[src/rtl/mem_stage_lsu.sv]
// MEM-stage load/store unit: issues req/ack data-memory accesses, stalls the upstream
// pipeline while one is outstanding, and fills the MEM/WB register with extended load data.
module mem_stage_lsu #(
    parameter int REG_NUM_BITWIDTH = 5,
    parameter int WORD_BITWIDTH    = 32
) (
    input  logic                        clk,
    input  logic                        rst,
    input  logic                        mem_memRead,
    input  logic                        mem_memWrite,
    input  logic                        mem_memToReg,
    input  logic                        mem_regWrite,
    input  logic [REG_NUM_BITWIDTH-1:0] mem_regToWrite,
    input  logic [WORD_BITWIDTH-1:0]    mem_ALUresult,
    input  logic [WORD_BITWIDTH-1:0]    mem_finalReadData2,
    input  logic [2:0]                  mem_funct3,
    output logic                        dmem_req,
    output logic                        dmem_we,
    output logic [WORD_BITWIDTH-1:0]    dmem_addr,
    output logic [WORD_BITWIDTH-1:0]    dmem_wdata,
    output logic [3:0]                  dmem_be,
    input  logic                        dmem_ack,
    input  logic [WORD_BITWIDTH-1:0]    dmem_rdata,
    output logic                        stall,
    output logic                        wb_regWrite,
    output logic                        wb_memToReg,
    output logic [REG_NUM_BITWIDTH-1:0] wb_regToWrite,
    output logic [WORD_BITWIDTH-1:0]    wb_ALUresult,
    output logic [WORD_BITWIDTH-1:0]    wb_readData,
    output logic                        misaligned
);
    localparam int NumBytes = WORD_BITWIDTH / 8;

    typedef enum logic {IDLE, WAIT} state_t;

    state_t                      state_q, state_d;
    logic                        req_q, req_d;
    logic                        we_q, we_d;
    logic [WORD_BITWIDTH-1:0]    addr_q, addr_d;
    logic [WORD_BITWIDTH-1:0]    wdata_q, wdata_d;
    logic [3:0]                  be_q, be_d;
    logic                        wbRegWrite_q, wbRegWrite_d;
    logic                        wbMemToReg_q, wbMemToReg_d;
    logic [REG_NUM_BITWIDTH-1:0] wbRegToWrite_q, wbRegToWrite_d;
    logic [WORD_BITWIDTH-1:0]    wbALUresult_q, wbALUresult_d;
    logic [WORD_BITWIDTH-1:0]    wbReadData_q, wbReadData_d;
    logic                        misaligned_q, misaligned_d;

    logic                        access, isByte, isHalf, isWord, misalign;
    logic [1:0]                  addrOff;
    logic [3:0]                  beNew;
    logic [WORD_BITWIDTH-1:0]    wdataNew, loadData;
    logic [7:0]                  byteLane;
    logic [15:0]                 halfLane;

    // Decode access size; codes that are neither byte nor half behave as a word.
    always_comb begin
        access   = mem_memRead | mem_memWrite;
        addrOff  = mem_ALUresult[1:0];
        isByte   = (mem_funct3 == 3'b000) || (mem_funct3 == 3'b100);
        isHalf   = (mem_funct3 == 3'b001) || (mem_funct3 == 3'b101);
        isWord   = ~(isByte | isHalf);
        misalign = access & ((isHalf & addrOff[0]) | (isWord & (addrOff != 2'b00)));
    end

    // Store lanes and load extraction; the EX/MEM inputs stay stable until the ack.
    always_comb begin
        beNew    = 4'b1111;
        wdataNew = mem_finalReadData2;
        if (mem_memWrite && isByte) begin
            beNew    = 4'b0001 << addrOff;
            wdataNew = {NumBytes{mem_finalReadData2[7:0]}};
        end else if (mem_memWrite && isHalf) begin
            beNew    = addrOff[1] ? 4'b1100 : 4'b0011;
            wdataNew = {(NumBytes/2){mem_finalReadData2[15:0]}};
        end
        byteLane = 8'(dmem_rdata >> {addrOff, 3'b000});
        halfLane = 16'(dmem_rdata >> {addrOff[1], 4'b0000});
        if (isByte) begin
            loadData = {{(WORD_BITWIDTH-8){~mem_funct3[2] & byteLane[7]}}, byteLane};
        end else if (isHalf) begin
            loadData = {{(WORD_BITWIDTH-16){~mem_funct3[2] & halfLane[15]}}, halfLane};
        end else begin
            loadData = dmem_rdata;
        end
    end

    // Next-state logic; the MEM/WB register defaults to a bubble whenever we stall.
    always_comb begin
        state_d        = state_q;
        req_d          = req_q;
        we_d           = we_q;
        addr_d         = addr_q;
        wdata_d        = wdata_q;
        be_d           = be_q;
        wbRegWrite_d   = 1'b0;
        wbMemToReg_d   = 1'b0;
        wbRegToWrite_d = wbRegToWrite_q;
        wbALUresult_d  = wbALUresult_q;
        wbReadData_d   = wbReadData_q;
        misaligned_d   = 1'b0;
        stall          = 1'b0;
        case (state_q)
            IDLE: begin
                if (access && !misalign) begin
                    stall   = 1'b1;
                    req_d   = 1'b1;
                    we_d    = mem_memWrite;
                    addr_d  = {mem_ALUresult[WORD_BITWIDTH-1:2], 2'b00};
                    wdata_d = wdataNew;
                    be_d    = beNew;
                    state_d = WAIT;
                end else begin
                    wbRegWrite_d   = mem_regWrite & ~access;
                    wbMemToReg_d   = mem_memToReg & ~access;
                    wbRegToWrite_d = mem_regToWrite;
                    wbALUresult_d  = mem_ALUresult;
                    wbReadData_d   = '0;
                    misaligned_d   = access;
                end
            end
            WAIT: begin
                stall = ~dmem_ack;
                if (dmem_ack) begin
                    req_d          = 1'b0;
                    state_d        = IDLE;
                    wbRegWrite_d   = mem_regWrite;
                    wbMemToReg_d   = mem_memToReg;
                    wbRegToWrite_d = mem_regToWrite;
                    wbALUresult_d  = mem_ALUresult;
                    wbReadData_d   = we_q ? '0 : loadData;
                end
            end
            default: state_d = IDLE;
        endcase
    end

    // State and pipeline registers; reset aborts any outstanding access.
    always_ff @(posedge clk or posedge rst) begin
        if (rst) begin
            state_q        <= IDLE;
            req_q          <= 1'b0;
            we_q           <= 1'b0;
            addr_q         <= '0;
            wdata_q        <= '0;
            be_q           <= '0;
            wbRegWrite_q   <= 1'b0;
            wbMemToReg_q   <= 1'b0;
            wbRegToWrite_q <= '0;
            wbALUresult_q  <= '0;
            wbReadData_q   <= '0;
            misaligned_q   <= 1'b0;
        end else begin
            state_q        <= state_d;
            req_q          <= req_d;
            we_q           <= we_d;
            addr_q         <= addr_d;
            wdata_q        <= wdata_d;
            be_q           <= be_d;
            wbRegWrite_q   <= wbRegWrite_d;
            wbMemToReg_q   <= wbMemToReg_d;
            wbRegToWrite_q <= wbRegToWrite_d;
            wbALUresult_q  <= wbALUresult_d;
            wbReadData_q   <= wbReadData_d;
            misaligned_q   <= misaligned_d;
        end
    end

    assign dmem_req      = req_q;
    assign dmem_we       = we_q;
    assign dmem_addr     = addr_q;
    assign dmem_wdata    = wdata_q;
    assign dmem_be       = be_q;
    assign wb_regWrite   = wbRegWrite_q;
    assign wb_memToReg   = wbMemToReg_q;
    assign wb_regToWrite = wbRegToWrite_q;
    assign wb_ALUresult  = wbALUresult_q;
    assign wb_readData   = wbReadData_q;
    assign misaligned    = misaligned_q;

endmodule

[config.mk]
export PLATFORM = ihp-sg13g2
export DESIGN_NAME = mem_stage_lsu
export DESIGN_NICKNAME = d
export VERILOG_FILES = /design/src/rtl/mem_stage_lsu.sv
export SDC_FILE = /design/constraint.sdc
export NUM_CORES = 1
export LEC_CHECK = 0
export BUFFER_PORTS_ARGS = -buffer_cell sg13g2_buf_2
export CELL_PAD_IN_SITES_DETAIL_PLACEMENT = 1
export CELL_PAD_IN_SITES_GLOBAL_PLACEMENT = 1
export CORE_MARGIN = 22
export CORE_UTILIZATION = 41
export CTS_BUF_LIST = sg13g2_buf_8
export CTS_CLUSTER_DIAMETER = 30
export DETAILED_ROUTE_END_ITERATION = 16
export PLACE_DENSITY = 0.84
export RECOVER_POWER = 25
export SYNTH_ARGS = -nofsm -noshare
export SYNTH_HDL_FRONTEND = slang
export SYNTH_SLANG_ARGS = --single-unit
[constraint.sdc]
create_clock -name clk -period 3.4 [get_ports clk]
set_input_delay 0.51 -clock clk [delete_from_list [all_inputs] [get_ports clk]]
set_output_delay 0.51 -clock clk [all_outputs]
set_load 0.03 [all_outputs]
==> results of run 1 <==
-- stage by stage --
stage,utilization,area [um2],std cells,hold slack [ns],power [mW]
floorplan,-,12000,586,0.350,3.52
global placement,0.505,14300,867,0.271,3.95
detailed placement,0.505,14300,867,0.275,3.98
CTS,0.548,15500,929,0.282,5.64
global route,0.548,15500,929,0.303,5.79
finish,0.548,15500,929,0.283,5.61
-- power groups by stage --
stage | clock network (mW) | registers (mW) | logic (mW)
floorplan | 0 | 3.14 | 0.377
global placement | 0 | 2.82 | 1.13
detailed placement | 0 | 2.83 | 1.15
CTS | 1.65 | 2.82 | 1.17
global route | 1.73 | 2.85 | 1.22
finish | 1.64 | 2.82 | 1.15
-- kinds of logic after synthesis --
logic type | count (synthesis) | share of synthesized area
AO/OA/AOI/OAI | 119 | 0.0960
buffers and inverters | 57 | 0.0457
flip-flops | 141 | 0.578
multiplexers | 105 | 0.161
other | 1 | 0.000607
AND/OR/NAND/NOR | 162 | 0.119
-- layer usage --
layer / global-route usage / up-vias / share of wire
Metal4: 0.00127 / 0 / 0.018
Metal2: 0.254 / 2762 / 0.53
Metal1: - / 2840 / -
Metal3: 0.157 / 104 / 0.45
Metal5: 0 / - / 0
-- sequential cells by signal, summed over array words and instances (netlist names) --
signal,count
dmem_wdata,32
wb_ALUresult,32
wb_readData,32
dmem_addr,30
wb_regToWrite,5
dmem_be,4
dmem_req,1
dmem_we,1
misaligned,1
state_q,1
wb_memToReg,1
wb_regWrite,1
-- area by class of cell --
class	count	area [um2]
clock buffer	49	1160
clock inverter	13	70.8
fill	1824	12800
inverter	8	43.5
multi-input combinational	386	4500
sequential	141	6910
tie	2	14.5
timing repair buffer	330	2830
-- worst max-delay path, cell delays in order --
cell and delay, ns:
sg13g2_buf_1 0.11, sg13g2_buf_1 0.16, sg13g2_nand2_1 0.10, sg13g2_nand4_1 0.43
sg13g2_nand2_2 0.10, sg13g2_buf_1 0.20, sg13g2_buf_1 0.24, sg13g2_buf_1 0.26
sg13g2_mux2_1 0.22
-- cells in the final DEF (no fill, tap or decap), drive strengths merged, types with 6 or more instances in the layout --
cell type	n
and2	15
nand3	33
nand2b	15
nor2b	17
a21oi	27
inv	21
mux2	104
buf	379
nand2	56
o21ai	73
a21o	9
dfrbpq	141
nand3b	6
-- worst paths after layout --
kind / endpoint / slack, ns / cells past startpoint
worst max-delay path: wb_regToWrite[0] / 1.25 / 9
worst min-delay path: dmem_wdata[18] / 0.28 / 2
worst max register to register: wb_regToWrite[0] / 1.56 / 7
worst min register to register: dmem_wdata[18] / 0.28 / 2
max in group asynchronous: dmem_wdata[24] / 2.05 / 5
min in group asynchronous: dmem_addr[14] / 0.72 / 3
==> impl_results.md, run 1 <==
* Status: finished with violations
* Failing checks: fanout limit
* Die extent in x at 215 um
* Die Footprint at ~46000 um2
* Sequential share of power at 0.503
* Number of buffers created by CTS at 49
* Pin count of the biggest net entering global routing at 17
* Path category of the worst min-delay check: flip-flop to flip-flop
* Number of antenna violations at the first check in global routing at 0
* Critical path class: input pin to flip-flop
* # DRC at 0
* CP required at about 3.6 ns
* Internal cell power at roughly 4.2 mW
* Pins over their fanout limit at 1
* Leading post-synthesis cells by instance count: sg13g2_dfrbpq_1, sg13g2_mux2_1, sg13g2_o21ai_1
* ANT nets after route at 0
* Area of the mapped netlist at about 12000 um2
* Hold Violations, Final at 0
* Net switching fraction of the power at 0.251
* Post-layout net count at between 1000 and 1500
* Overall overflow remaining after global route at 0
* Vertical extent of the die at around 210 um
* First-pass detailed-route iteration total at 4
* Number of instances in the synthesized netlist at 585
* CTS tree: done
* Total of buffers placed on input and output ports at about 250
* Synthesized area divided by synthesized cell count at just over 20 um2
* HPWL after DPL at between 20000 and 30000 um
* Via density per instance at around 6.1
* Final worst slack at roughly 1.2 ns
* Metal4 wire length at ~640 um
* Worst endpoint data arrival time at ~2.3 ns
* Cts repair resizes at 0
* GRT Overall Usage at 0.100
* Area share of the largest cell type after synthesis at 0.578
* Metal2 Wirelength at between 15000 and 20000 um
* Total length of routed Metal3 wires at ~16000 um
* Number of distinct library cells after synthesis at 28
* Clock sink total at approximately 140
* Max-slew violation count at 0
* Boundary pin count at around 250
* Worst Setup End Kind: flip-flop
* Fmax at 0.465 GHz
* Hold Crit Start: dmem_wdata[18]
* Effective utilization at floorplan at 0.422
* Prevailing post-synth register cell: sg13g2_dfrbpq_1
* Power density cells at between 300 and 400 nW/um2
* Cell type with the highest aggregate area in the netlist: sg13g2_dfrbpq_1
* Tcrit/Tclk final at 0.633
* Post-CTS setup-driven buffer insertion count at 0
* Antenna cell count at 0
* Worst-path fanout max at 8
* TAP cells at 0
* Sum of routed wire length over all layers at roughly 36000 um
* Relative max-transition margin at 0.810
* Dominant cells by area after synthesis: sg13g2_dfrbpq_1, sg13g2_mux2_1, sg13g2_o21ai_1
* Count of max-cap constraint violations at 0
* H-tree levels at 5
* Final weighted congestion in routability-driven placement at a little under 0.6
* Row count at between 40 and 50
* Source-to-sink clock delay at the later pin of the worst-skew pair at 0.30 ns
* First-pass GRT wire length at around 50000 um
* Core region area at 28300 um2
* Worst reg2reg startpoint: state_q
* Transition time at the pin with the least slew margin at approximately 0.48 ns
* Peak supply drop at slightly below 0.003 V
* Shortest clock period the worst path allows after layout at approximately 2.2 ns
* Synthesis warning total at 1
* Synth Register Bits at approximately 140
* Layout overhead on the synthesized area at 29.8%
* Vias after detailed routing at approximately 5700
* Switching Power at between 1 and 1.5 mW
* # setup viols final at 0
* Clock transition at path regs at ~0.020 ns
* Deepest clock path buffer count at 3
* Ratio of cells with drive above 1 in the final layout at 0.313
* Routed len/inst at 38.3 um
* Startpoint of the most critical setup path: mem_ALUresult[0]
* Number of global-route vias before repair at 6063
* Max Clock Skew at 0.00672 ns
* Dpl ws at 1.00 ns
* Dominant cell by count in the synthesized netlist: sg13g2_dfrbpq_1
* Setup repair after global routing missed its margin: false
* Sequential cell area fraction in the yosys report at 0.578
* Root buffer cell: sg13g2_buf_8
* Portion of total power attributed to the clock network at 0.292
* Comb pwr share at 0.205
* Initial drt markers at around 300
* Setup TNS Final at 0 ns
* Leakage power figure at 832 nW
* Crit path launch type: input pin
* CTS Hold Buffers Added at 0
(Power assumes the default switching activity.)
==> run 2: changes to the inputs <==
Settings changed: CORE_UTILIZATION 41 to 37, PLACE_DENSITY 0.84 to 0.8.
Clock period 3.4 ns to 1.9 ns, I/O delays scaled along.
==> run 2 against run 1 <==
  * The run still ends with fanout limit unresolved
  * Register-to-register slack got worse by 1.0 ns
  * Sequential share of layout area decreased by 0.26 points
  * Cell count increased by 0.65%
  * Highest routed layer unchanged
  * Clock skew increased by 0.00052 ns
  * Wire length decreased by 2.3%
  * Sequential power increased by 79%
  * Via count decreased by 2.1%
  * Total power increased by 78%
  * Non-clock buffer count increased by 6
  * Die area increased by 8.6%
==> impl_results.md, run 2 (same netlist as run 1, synthesis figures left out) <==
* Status: finished with violations
* Failing checks: fanout limit
* Relative max-transition margin at 0.842 (+0.0322)
* Overall overflow remaining after global route at 0 (unchanged)
* Core region area at 31900 um2 (+13%)
* Transition time at the pin with the least slew margin at 0.395 ns (-0.0807 ns)
* GRT Overall Usage at 0.0907 (-0.00948)
* Fmax at ~0.63 GHz
* Fraction of Metal3 tracks used by global routing at 0.146 (-0.0104)
* Internal cell power at 7.53 mW (+79%)
* Metal2 Resource Use GR at 0.225 (-0.0290)
* Max-slew violation count at 0 (unchanged)
* Routed len/inst at 37.2 um (-2.9%)
* Pin count of the biggest net entering global routing at 17 (unchanged)
* Top library cells by usage in the layout, fill and taps aside: sg13g2_buf_2, sg13g2_dfrbpq_1, sg13g2_mux2_1, sg13g2_buf_1, sg13g2_o21ai_1
* Leakage power figure at 1050 nW (+26%)
* Metal2 Wirelength at 18500 um (-1.6%)
* Max Clock Skew at 0.00724 ns (+0.000522 ns)
* Cell area after layout at 15600 um2 (+0.60%)
* Worst reg-to-reg setup slack at 0.55 ns (-1.01 ns)
* Depth of the worst hold-timing path at 2 (unchanged)
* Worst reg2reg startpoint: state_q
* Sum of routed wire length over all layers at 34800 um (-2.3%)
* Layout overhead on the synthesized area at 30.6%
* Sequential share of power at 0.504 (about the same)
* Count of max-cap constraint violations at 0 (unchanged)
* CP required at 1.62 ns (-1.96 ns)
* Post-layout net count at 1035 (+0.58%)
* Die Footprint at 50100 um2 (+8.6%)
* Boundary pin count at 254 (unchanged)
* Critical path class: input pin to output pin
* Antenna cell count at 0 (unchanged)
* Hold path endpoint: wb_memToReg
* Setup repair after global routing missed its margin: false
* Worst endpoint data arrival time at 1.31 ns (-1.02 ns)
* Total power of the final layout at 9.98 mW (+78%)
* Root buffer cell: sg13g2_buf_8
* Vias after detailed routing at 5585 (-2.1%)
* Pins over their fanout limit at 1 (unchanged)
* Comb pwr share at 0.208 (+0.003)
* Hold Violations, Final at 0 (unchanged)
* Cell area after placement at 14400 um2 (+0.57%)
* Worst Setup End Kind: output pin
* Tcrit/Tclk final at 0.837
* First-pass GRT wire length at 50400 um (about the same)
* Clock transition at path regs at 0.02 ns (about the same)
* Shortest clock period the worst path allows after layout at around 1.6 ns
* Total length of routed Metal3 wires at 15900 um (-1.4%)
* Effective utilization at floorplan at 0.375 (-0.0470)
* Post-CTS setup-driven buffer insertion count at 0 (unchanged)
* Number of cells traversed by the worst register-to-register path at 6 (-1)
* Deepest clock path buffer count at 3 (unchanged)
* Clock sink total at 141 (unchanged)
* Worst-path fanout max at 8 (unchanged)
* Endpoint of the lowest-slack register-to-register path: dmem_addr[27]
* Source-to-sink clock delay at the later pin of the worst-skew pair at 0.30 ns (about the same)
* Vertical extent of the die at 224 um (+4.2%)
* Net switching fraction of the power at 0.245 (-0.00576)
* Number of antenna violations at the first check in global routing at 0 (unchanged)
* Row count at 47 (+6.8%)
* GR Util Metal4 at 0.0000874 (-0.00118)
* HPWL after DPL at 27700 um (+0.39%)
* CTS tree: done
* Die extent in x at 224 um (+4.2%)
* Ratio of cells with drive above 1 in the final layout at 0.328 (+0.0151)
* Hold Crit Start: mem_memToReg
* Portion of total power attributed to the clock network at 0.288 (-0.004)
* Global route hottest layer: Metal2
* Final weighted congestion in routability-driven placement at 0.619 (+4.6%)
* Switching Power at 2.45 mW (+74%)
* Total of buffers placed on input and output ports at 251 (unchanged)
* Startpoint of the most critical setup path: mem_ALUresult[1]
* CTS Hold Buffers Added at 0 (unchanged)
* Crit path launch type: input pin
* Number of global-route vias before repair at 6065 (+0.033%)
* Via density per instance at 5.97 (-2.7%)
* Metal4 wire length at 339 um (-47%)
* Most common cell after layout, fill and taps aside: sg13g2_buf_2
* Power density cells at 639 nW/um2 (+77%)
* # DRC at 0 (unchanged)
* TAP cells at 0 (unchanged)
* # setup viols final at 0 (unchanged)
* Cts repair resizes at 0 (unchanged)
* H-tree levels at 5 (unchanged)
* First-pass detailed-route iteration total at 4 (unchanged)
* ANT nets after route at 0 (unchanged)
* Number of buffers created by CTS at 49 (unchanged)
* Setup TNS Final at 0 ns (unchanged)
* Path category of the worst min-delay check: input pin to flip-flop
* Peak supply drop at 0.00769 V (+170%)
* Initial drt markers at 223 (-25%)
-- run 2: cell count changes in the layout (fill, tap and decap cells not counted), sizes merged --
cell	delta
buf	+6
-- run 2: final cells by class --
type	instances	area, um2
Timing Repair Buffer	336	2920
Fill cell	2131	16300
Tie cell	2	14.5
Clock buffer	49	1160
Multi-Input combinational cell	386	4500
Inverter	8	43.5
Sequential cell	141	6910
Clock inverter	13	70.8
-- run 2: through the flow --
step	std cells	setup WS [ns]	util	hold WS [ns]
after floorplan	586	0.178	-	0.350
after global placement	873	0.264	0.451	0.272
after detailed placement	873	0.201	0.451	0.278
after CTS	935	0.278	0.490	0.126
after global routing	935	0.165	0.489	0.123
final	935	0.309	0.489	0.146
-- run 2: worst max-delay path, stage by stage --
cell and delay [ns]:
sg13g2_buf_2 0.11, sg13g2_o21ai_1 0.17, sg13g2_nand4_1 0.24, sg13g2_nand2_2 0.18
sg13g2_buf_2 0.17, sg13g2_buf_2 0.15
-- run 2: how the worst max path moves through the flow --
stage / endpoint / slack [ns] / cells after the start
final: stall / 0.31 / 6
after global routing: stall / 0.17 / 6
after CTS: stall / 0.28 / 6
after detailed placement: dmem_addr[27] / 0.20 / 7
after global placement: dmem_addr[27] / 0.26 / 7
after floorplan: dmem_addr[10] / 0.18 / 1
-- run 2: power groups by stage --
stage          clock network, mW  logic [mW]  registers, mW
4_1_cts                     2.91        2.10           5.04
3_3_place_gp                   0        2.04           5.04
3_5_place_dp                   0        2.08           5.06
6_report                    2.87        2.07           5.04
5_1_grt                     3.06        2.20           5.08
2_1_floorplan                  0       0.675           5.60
-- run 2: metal layers --
| layer | up-vias | part of all wire |
|---|---|---|
| Metal1 | 2857 | - |
| Metal2 | 2658 | 0.53 |
| Metal3 | 70 | 0.46 |
| Metal4 | 0 | 0.0098 |
| Metal5 | - | 0 |
